File: config.mk
export PLATFORM = ihp-sg13g2
export DESIGN_NAME = dac714_serial_tx
export DESIGN_NICKNAME = d
export VERILOG_FILES = /design/src/rtl/dac714_pkg.sv /design/src/rtl/dac714_sclk_div.sv /design/src/rtl/dac714_serial_tx.sv
export SDC_FILE = /design/constraint.sdc
export NUM_CORES = 1
export LEC_CHECK = 0
export BUFFER_PORTS_ARGS = -buffer_cell sg13g2_buf_2
export CAP_MARGIN = 20
export CORE_ASPECT_RATIO = 2
export CORE_MARGIN = 20
export CORE_UTILIZATION = 53
export CTS_CLUSTER_SIZE = 6
export DETAILED_ROUTE_END_ITERATION = 8
export GPL_TIMING_DRIVEN = 0
export PLACE_DENSITY = 0.76
export SKIP_LAST_GASP = 1
export SYNTH_ARGS = -nofsm -noshare
export SYNTH_HDL_FRONTEND = slang
export SYNTH_SLANG_ARGS = --single-unit
File: constraint.sdc
create_clock -name clk_slow -period 1 [get_ports clk_slow]
set_input_delay 0.2 -clock clk_slow [delete_from_list [all_inputs] [get_ports clk_slow]]
set_output_delay 0.2 -clock clk_slow [all_outputs]
set_load 0.05 [all_outputs]
File: src/rtl/dac714_pkg.sv
// Shared definitions for the DAC714 serial transmitter: FSM encoding and default timing.
package dac714_pkg;

  typedef enum logic [1:0] {
    ST_IDLE  = 2'd0,
    ST_SHIFT = 2'd1,
    ST_LATCH = 2'd2,
    ST_GAP   = 2'd3
  } dac_state_t;

  localparam int DEF_SCLK_DIV     = 2;
  localparam int DEF_LATCH_CYCLES = 2;
  localparam int DEF_GAP_CYCLES   = 1;

endpackage

File: src/rtl/dac714_sclk_div.sv
// Half-period counter for the DAC serial clock: reports the high phase and the
// last cycle of each bit while the shifter is running.
module dac714_sclk_div #(
  parameter int SCLK_DIV = 2
) (
  input  logic clk_slow,
  input  logic nReset,
  input  logic i_run,
  output logic o_phase_high,
  output logic o_bit_done
);

  localparam int CW = (2 * SCLK_DIV > 2) ? $clog2(2 * SCLK_DIV) : 1;
  localparam logic [CW-1:0] LAST = CW'(2 * SCLK_DIV - 1);
  localparam logic [CW-1:0] HALF = CW'(SCLK_DIV);

  logic [CW-1:0] r_cnt;

  // Held at zero while idle so every frame starts at the beginning of a low phase.
  always_ff @(posedge clk_slow) begin
    if (!nReset || !i_run) begin
      r_cnt <= '0;
    end else if (r_cnt == LAST) begin
      r_cnt <= '0;
    end else begin
      r_cnt <= r_cnt + CW'(1);
    end
  end

  assign o_phase_high = (r_cnt >= HALF);
  assign o_bit_done   = i_run && (r_cnt == LAST);

endmodule

File: src/rtl/dac714_serial_tx.sv
// DAC714 serial transmitter: captures a sample on each DACStrobe rising edge,
// shifts it MSB-first, pulses the load strobe, and keeps one pending sample.
module dac714_serial_tx
  import dac714_pkg::*;
#(
  parameter int DAC_WIDTH     = 16,
  parameter int SCLK_DIV      = DEF_SCLK_DIV,
  parameter int LATCH_CYCLES  = DEF_LATCH_CYCLES,
  parameter int GAP_CYCLES    = DEF_GAP_CYCLES,
  parameter bit OFFSET_BINARY = 1'b0
) (
  input  logic                        clk_slow,
  input  logic                        nReset,
  input  logic                        DACStrobe,
  input  logic signed [DAC_WIDTH-1:0] Yis,
  input  logic                        clr_overrun,
  output logic                        dac_sdi,
  output logic                        dac_sclk,
  output logic                        dac_nlatch,
  output logic                        busy,
  output logic                        done,
  output logic [7:0]                  overrun_cnt
);

  localparam int TMAX = (LATCH_CYCLES > GAP_CYCLES) ? LATCH_CYCLES : GAP_CYCLES;
  localparam int TW   = (TMAX > 1) ? $clog2(TMAX) : 1;
  localparam int BW   = (DAC_WIDTH > 2) ? $clog2(DAC_WIDTH) : 1;
  localparam logic [DAC_WIDTH-1:0] MSB_MASK = {1'b1, {(DAC_WIDTH-1){1'b0}}};

  dac_state_t           r_state, w_next;
  logic                 r_strobe_d;
  logic [DAC_WIDTH-1:0] r_shreg;
  logic [BW-1:0]        r_bitcnt;
  logic [DAC_WIDTH-1:0] r_buf;
  logic                 r_buf_full;
  logic [TW-1:0]        r_tcnt;
  logic [7:0]           r_ovr;

  logic                 w_ev, w_ovw, w_direct;
  logic                 w_run, w_phase_high, w_bit_done;
  logic                 w_latch_end, w_frame_end;
  logic                 w_load_ev, w_load_buf;
  logic [DAC_WIDTH-1:0] w_sample;

  assign w_ev     = DACStrobe & ~r_strobe_d;
  assign w_ovw    = w_ev & r_buf_full;
  assign w_sample = Yis ^ (OFFSET_BINARY ? MSB_MASK : '0);
  assign w_run    = (r_state == ST_SHIFT);

  assign w_latch_end = (r_state == ST_LATCH) && (r_tcnt == TW'(LATCH_CYCLES - 1));
  // Without a gap the end of the latch pulse doubles as the end of the frame.
  assign w_frame_end = (GAP_CYCLES > 0) ? ((r_state == ST_GAP) && (r_tcnt == TW'(GAP_CYCLES - 1)))
                                        : w_latch_end;
  assign w_direct    = (r_state == ST_IDLE) | w_frame_end;

  dac714_sclk_div #(.SCLK_DIV(SCLK_DIV)) u_sclk_div (
    .clk_slow     (clk_slow),
    .nReset       (nReset),
    .i_run        (w_run),
    .o_phase_high (w_phase_high),
    .o_bit_done   (w_bit_done)
  );

  always_comb begin
    w_next     = r_state;
    w_load_ev  = 1'b0;
    w_load_buf = 1'b0;
    unique case (r_state)
      ST_IDLE: begin
        if (w_ev) begin
          w_next    = ST_SHIFT;
          w_load_ev = 1'b1;
        end else if (r_buf_full) begin
          w_next     = ST_SHIFT;
          w_load_buf = 1'b1;
        end
      end
      ST_SHIFT: begin
        if (w_bit_done && (r_bitcnt == '0)) w_next = ST_LATCH;
      end
      ST_LATCH: begin
        if (w_latch_end && (GAP_CYCLES > 0)) w_next = ST_GAP;
      end
      default: ;
    endcase
    if (w_frame_end) begin
      if (w_ev) begin
        w_next    = ST_SHIFT;
        w_load_ev = 1'b1;
      end else if (r_buf_full) begin
        w_next     = ST_SHIFT;
        w_load_buf = 1'b1;
      end else begin
        w_next = ST_IDLE;
      end
    end
  end

  always_ff @(posedge clk_slow) begin
    if (!nReset) begin
      r_state <= ST_IDLE;
    end else begin
      r_state <= w_next;
    end
  end

  always_ff @(posedge clk_slow) begin
    if (!nReset) begin
      r_strobe_d <= 1'b0;
      r_shreg    <= '0;
      r_bitcnt   <= '0;
      r_buf      <= '0;
      r_buf_full <= 1'b0;
      r_tcnt     <= '0;
      r_ovr      <= '0;
    end else begin
      r_strobe_d <= DACStrobe;

      // The final bit is not shifted out so sdi keeps it during the latch pulse.
      if (w_load_ev) begin
        r_shreg  <= w_sample;
        r_bitcnt <= BW'(DAC_WIDTH - 1);
      end else if (w_load_buf) begin
        r_shreg  <= r_buf;
        r_bitcnt <= BW'(DAC_WIDTH - 1);
      end else if (w_run && w_bit_done && (r_bitcnt != '0)) begin
        r_shreg  <= {r_shreg[DAC_WIDTH-2:0], 1'b0};
        r_bitcnt <= r_bitcnt - BW'(1);
      end

      if (w_ev) begin
        if (!w_direct) r_buf <= w_sample;
        r_buf_full <= !w_direct;
      end else if (w_load_buf) begin
        r_buf_full <= 1'b0;
      end

      if (w_next != r_state) begin
        r_tcnt <= '0;
      end else if ((r_state == ST_LATCH) || (r_state == ST_GAP)) begin
        r_tcnt <= r_tcnt + TW'(1);
      end

      if (clr_overrun) begin
        r_ovr <= w_ovw ? 8'd1 : '0;
      end else if (w_ovw && (r_ovr != '1)) begin
        r_ovr <= r_ovr + 8'd1;
      end
    end
  end

  assign dac_sclk    = w_run & w_phase_high;
  assign dac_sdi     = ((r_state == ST_SHIFT) || (r_state == ST_LATCH)) ? r_shreg[DAC_WIDTH-1] : 1'b0;
  assign dac_nlatch  = (r_state != ST_LATCH);
  assign busy        = (r_state != ST_IDLE) | r_buf_full;
  assign done        = (GAP_CYCLES > 0) ? ((r_state == ST_GAP) && (r_tcnt == '0)) : w_latch_end;
  assign overrun_cnt = r_ovr;

endmodule
After elaboration in Yosys (flattened, before gate mapping)
Index checks and enable logic that the tools add are counted.
{"block": "classes", "n_addsub": 4, "magnitude_cmp": 1, "n_eq_ne": 7, "n_mux": 30, "bitwise": 9, "reduce_logical": 23}
{"cell": "$mux 16", "n": 3}
{"cell": "$mux 1", "n": 16}
{"cell": "$mux 8", "n": 2}
{"cell": "$mux 4", "n": 3}
{"cell": "$mux 2", "n": 5}
{"cell": "$add 8x1->8 const B", "n": 1}
{"cell": "$ne 8x8->1 const B", "n": 1}
{"cell": "$logic_and 1x1->1", "n": 7}
{"cell": "$eq 2x2->1 const B", "n": 3}
{"cell": "$pmux 2 s3", "n": 1}
{"cell": "$reduce_bool 2->1", "n": 3}
{"cell": "$logic_not 4->1", "n": 1}
{"cell": "$not 1->1", "n": 4}
{"cell": "$reduce_bool 4->1", "n": 1}
{"cell": "$reduce_or 2->1", "n": 2}
{"cell": "$sub 4x1->4 const B", "n": 1}
{"cell": "$and 1x1->1", "n": 3}
{"cell": "$logic_not 1->1", "n": 3}
{"cell": "$logic_or 1x1->1", "n": 3}
{"cell": "$reduce_bool 3->1", "n": 1}
{"cell": "$add 2x1->2 const B", "n": 1}
{"cell": "$eq 2x1->1 const B", "n": 1}
{"cell": "$ge 2x2->1 const B", "n": 1}
{"cell": "$logic_not 2->1", "n": 1}
{"cell": "5 further kinds", "n": 6}
{"block": "word_totals", "register_bits": 51, "in_bits": 20, "out_inout_bits": 13, "elab_cells": 83}

Depth between registers and ports, before layout
{"block": "logic_depth", "ltp_word": 9, "ltp_mapped": 7}

By module
A second synthesis with hierarchy kept.
{"block": "hier_totals", "cells_unflattened": 308, "hier_area_um2": 5267.1}
{"module": "dac714_serial_tx", "n_inst": 1, "cells_each": 300, "area_each_um2": 5112.9, "seq_area_each_um2": 2400.5}
{"module": "dac714_sclk_div", "n_inst": 1, "cells_each": 8, "area_each_um2": 154.2, "seq_area_each_um2": 98.0}

Worst setup path before layout
OpenSTA, ideal clock, no wires.
{"block": "synth_path", "path_type": "reg2out", "from": "reg r_state[0]", "to": "out dac_sdi", "t_arrival_ns": 0.991, "required_ns": 0.800, "slack_ns": -0.191, "path_stages_with_launch": 4, "n_path_buf": 1, "cell_sequence": "dfrbpq_1 > buf_8 > nand2b_1 > a21oi_1"}
{"block": "synth_between", "elab_chain_len": 3}
{"item": "start: declaration", "line_no": "dac714_serial_tx.sv:30", "text": "dac_state_t r_state, w_next;"}
{"item": "start signal: assignment", "line_no": "dac714_serial_tx.sv:103", "text": "r_state <= w_next;"}
{"item": "$eq 2x1->1 / $eq 2x2->1 (equally long branches)", "line_no": "dac714_serial_tx.sv:153", "text": "assign dac_sdi = ((r_state == ST_SHIFT) || (r_state == ST_LATCH)) ? r_shreg[DAC_WIDTH-1] : 1'b0;"}
{"item": "$logic_or 1x1->1 *", "line_no": "dac714_serial_tx.sv:153"}
{"item": "$mux 1 *", "line_no": "dac714_serial_tx.sv:153"}
{"item": "end: declaration", "line_no": "dac714_serial_tx.sv:17", "text": "output logic dac_sdi,"}
Mark *: on every way between the ends. The rest lies on a longest branch, timed or not.

Worst setup path after layout
{"block": "layout_path", "from": "reg r_state[1]", "to": "reg r_buf[2]"}
{"block": "layout_between", "elab_chain_len": 5}
{"item": "$eq 2x2->1", "line_no": "dac714_serial_tx.sv:52", "text": "assign w_frame_end = (GAP_CYCLES > 0) ? ((r_state == ST_GAP) && (r_tcnt == TW'(GAP_CYCLES - 1)))"}
{"item": "$logic_and 1x1->1", "line_no": "dac714_serial_tx.sv:52"}
{"item": "$or 1x1->1 *", "line_no": "dac714_serial_tx.sv:54", "text": "assign w_direct = (r_state == ST_IDLE) | w_frame_end;"}
{"item": "$not 1->1 (no line) *"}
{"item": "$reduce_and 2->1 (no line) *"}
{"item": "end signal: assignment", "line_no": "dac714_serial_tx.sv:132", "text": "if (!w_direct) r_buf <= w_sample;"}
{"item": "end: declaration", "line_no": "dac714_serial_tx.sv:34", "text": "logic [DAC_WIDTH-1:0] r_buf;"}
Marks and branches as above.
A chain may end at the register's enable or synchronous reset.

==> run summary <==
Ports: 33
Pin slew with the least headroom to its limit: 0.2230 ns
Metal2 GRT Util: 0.2458
Total Die Area: 19,970 sq um
Clk root buf: buf_4
Final Non-Filler Cells: 476
Compound-Gate Fraction of Synth Area: 0.1129
H-tree Lvls: 3
Mux share of post-synthesis cell area: 0.1174
XOR/XNOR share of the synthesized area: 0.005523
Synth warn: 1
Metal3 GRT Util: 0.09132
CP startpoint kind: register
Crit share post-route: 1.200
First-pass GRT wire length: 17,560 um
Tapcells inserted: 0
Critical Path Max Stage Delay: 0.21 ns
Main synth FF type: dfrbpq_1
Vias: 2,821
Simple-Gate Fraction of Synth Area: 0.2261
Die height: 180.8 um
Clock transition at path regs: 0.05 ns
TritonCTS sink count: 51
Post-route ant nets: 0
Antenna cells: 0
Main combinational cell family by area after synthesis: simple AND/OR/NAND/NOR gates
Filler instances: 375
Final setup fails: 45
Min Tclk post-route: 1.200 ns
Max-cap viol count: 0
Grt peak-use layer: Metal2
CP Data Required Time: 1.12 ns
Register area share after synthesis: 0.4753
Nets: 491
Crit-path leading delay family: buffers and inverters
Placeable Area: 9536 sq um
Post-Synthesis Cells: 313
Starting DRT DRC Count: 241
Vias per cell: 5.926
Worst-path fanout max: 6
Syn Area/Cell: 16.79 sq um
Setup TNS: -6.940 ns
Final wirelength: 12,030 um
Critical R2R Launch: r_state[1]
Final worst setup slack: -0.2005 ns
Post-Syn Area: 5256 sq um
CTS Buf Count: 9
Critical setup path kind: register to register
HP Class: input port to register
Clk Latency, worst-skew pair: 0.24 ns
Synth Register Bits: 51
Site row count: 36
Dpl ws: -0.6277 ns
Initial antenna violation count: 0
Post-route DRC: 0
Crit-path slowest cell: dfrbpq_2
Worst Setup SP: r_state[1]
Dpl hpwl: 7937 um
Largest net degree at the start of global routing: 9
Initial Utilization: 0.5512
Die width: 110.4 um
Gpl congestion: 0.4777
Pins over their fanout limit: 0
RSZ-0062 raised after global routing: true
Vias in the first global route: 2,623
Area grow syn2layout: 41.91%
Share of cells above drive strength 1: 0.2689
Final hold violation count: 0
CTS tree: done
Static Leak: 195.3 nW
GR Util Metal4: 0
DR WL/cell: 25.28 um
Port buffer count: 31
Hold path startpoint: DACStrobe
Global route overflow: 0
Crit end category: register
Worst Skew: 0.008017 ns
Worst path buffer plus inverter count: 5
CP dominant cell by count: buf_8
Power per cell area: 608.5 nW/um^2
Failing checks: setup timing
Outcome: complete, but fails checks
DRT Pass-1 Iters: 4
Placed cells: 414
Worst EP arrival: 1.32 ns
Clk buf depth: 2
Final Max Slew Viols: 0
Peak VDD IR: 0.007700 V
Synth cell types: 30
CP Cell Sequence: buf_8, or2_1, buf_2, nand3_1, buf_8, buf_8, buf_16, mux2_1, and2_1
Fmax: 833.0 MHz
GRT Total Usage: 0.07927
Relative slew margins: 0.9111
-- power breakdown --
group	switching [mW]	total, mW	internal (mW)
Combinational	0.325	0.738	0.413
Clock	0.467	0.837	0.370
Sequential	0.0557	2.96	2.91
Total	0.847	4.54	3.69
-- path summary, 6_finish.rpt --
kind                                    end  slack, ns  cells after the start
worst max register to register     r_buf[2]      -0.20                      9
worst min register to register  r_bitcnt[3]       0.33                      2
worst min-delay path             r_strobe_d       0.14                      2
worst max-delay path               r_buf[2]      -0.20                      9
-- registers in the layout, summed over array words and instances, names as in the netlist --
signal	cells
r_buf_full	1
r_buf	16
r_state	2
overrun_cnt	8
r_bitcnt	4
r_strobe_d	1
r_tcnt	1
u_sclk_div.r_cnt	2
r_shreg	16
-- worst register-to-register path, delay by kind of cell, from the launching register on --
family / cells / stage delay, ns
buffers and inverters: 5 / 0.44
DFF: 1 / 0.21
muxes: 1 / 0.14
and+or+nand+nor: 3 / 0.30
-- synthesized netlist by cell type, types with 3 or more instances --
cell type	count	share of area
nand2b_1	22	0.038
inv_1	13	0.013
buf_2	7	0.012
or2_1	3	0.0052
o21ai_1	34	0.059
nand3_1	4	0.0069
mux2_1	34	0.12
nand3b_1	3	0.0072
buf_8	4	0.018
or3_1	14	0.034
nor2b_1	3	0.0052
dfrbpq_1	51	0.48
buf_1	11	0.015
nor2_1	9	0.012
nand2_1	24	0.033
nor3_1	10	0.017
and3_1	5	0.012
nor4_1	4	0.0083
and2_1	18	0.031
a21oi_1	26	0.045
-- metrics by stage --
stage,instance area (sq um),hold slack [ns],power (mW),util
after floorplan,5683,0.2782,3.312,-
after global placement,5964,0.3064,3.417,0.6254
after detailed placement,6109,0.3085,3.455,0.6406
after CTS,7129,0.1233,4.451,0.7475
after global routing,7459,0.1159,4.692,0.7822
final,7459,0.1416,4.539,0.7822
-- timing repair --
item / CTS / global route
hold buffers: 0 / 0
resized for setup: 93 / 33
setup buffers: 36 / 17
pin swaps: 27 / 21
endpoints found under the setup margin: 55 / 53
-- cell families (layout without fill, tap and decap cells) --
logic type / after synthesis / after routing
other cells: 1 / 51
simple gates: 125 / 125
compound gates: 64 / 64
xor+xnor: 2 / 2
buf+inv: 36 / 149
flops: 51 / 51
mux: 34 / 34
-- placed cells by master, fill, tap and decap left out, drive strengths merged --
cell type / n
a21o: 1
a21oi: 26
a221oi: 1
a22oi: 2
and2: 18
and3: 5
and4: 1
buf: 131
dfrbpq: 51
inv: 18
mux2: 34
nand2: 24
nand2b: 22
nand3: 4
nand3b: 3
nand4: 2
nor2: 9
nor2b: 3
nor3: 11
nor4: 4
o21ai: 34
or2: 3
or3: 14
or4: 2
tiehi: 51
xnor2: 2
-- area by class of cell --
class | instances | area, sq um | area share
Timing Repair Buffer | 102 | 1372 | 0.1839
Tie cell | 51 | 370.1 | 0.04962
Sequential cell | 51 | 2518 | 0.3376
Multi-Input combinational cell | 225 | 2615 | 0.3505
Inverter | 13 | 78.02 | 0.01046
Buffer | 18 | 333.9 | 0.04476
Clock buffer | 11 | 145.2 | 0.01946
Clock inverter | 5 | 27.22 | 0.003649
-- metal layers --
metal | wire length, um | up-vias
Metal1 | - | 1387
Metal2 | 6908 | 1279
Metal3 | 3888 | 155
Metal4 | 1236 | 0
Metal5 | 0 | -
No activity file was read; power rests on OpenSTA's default activity.
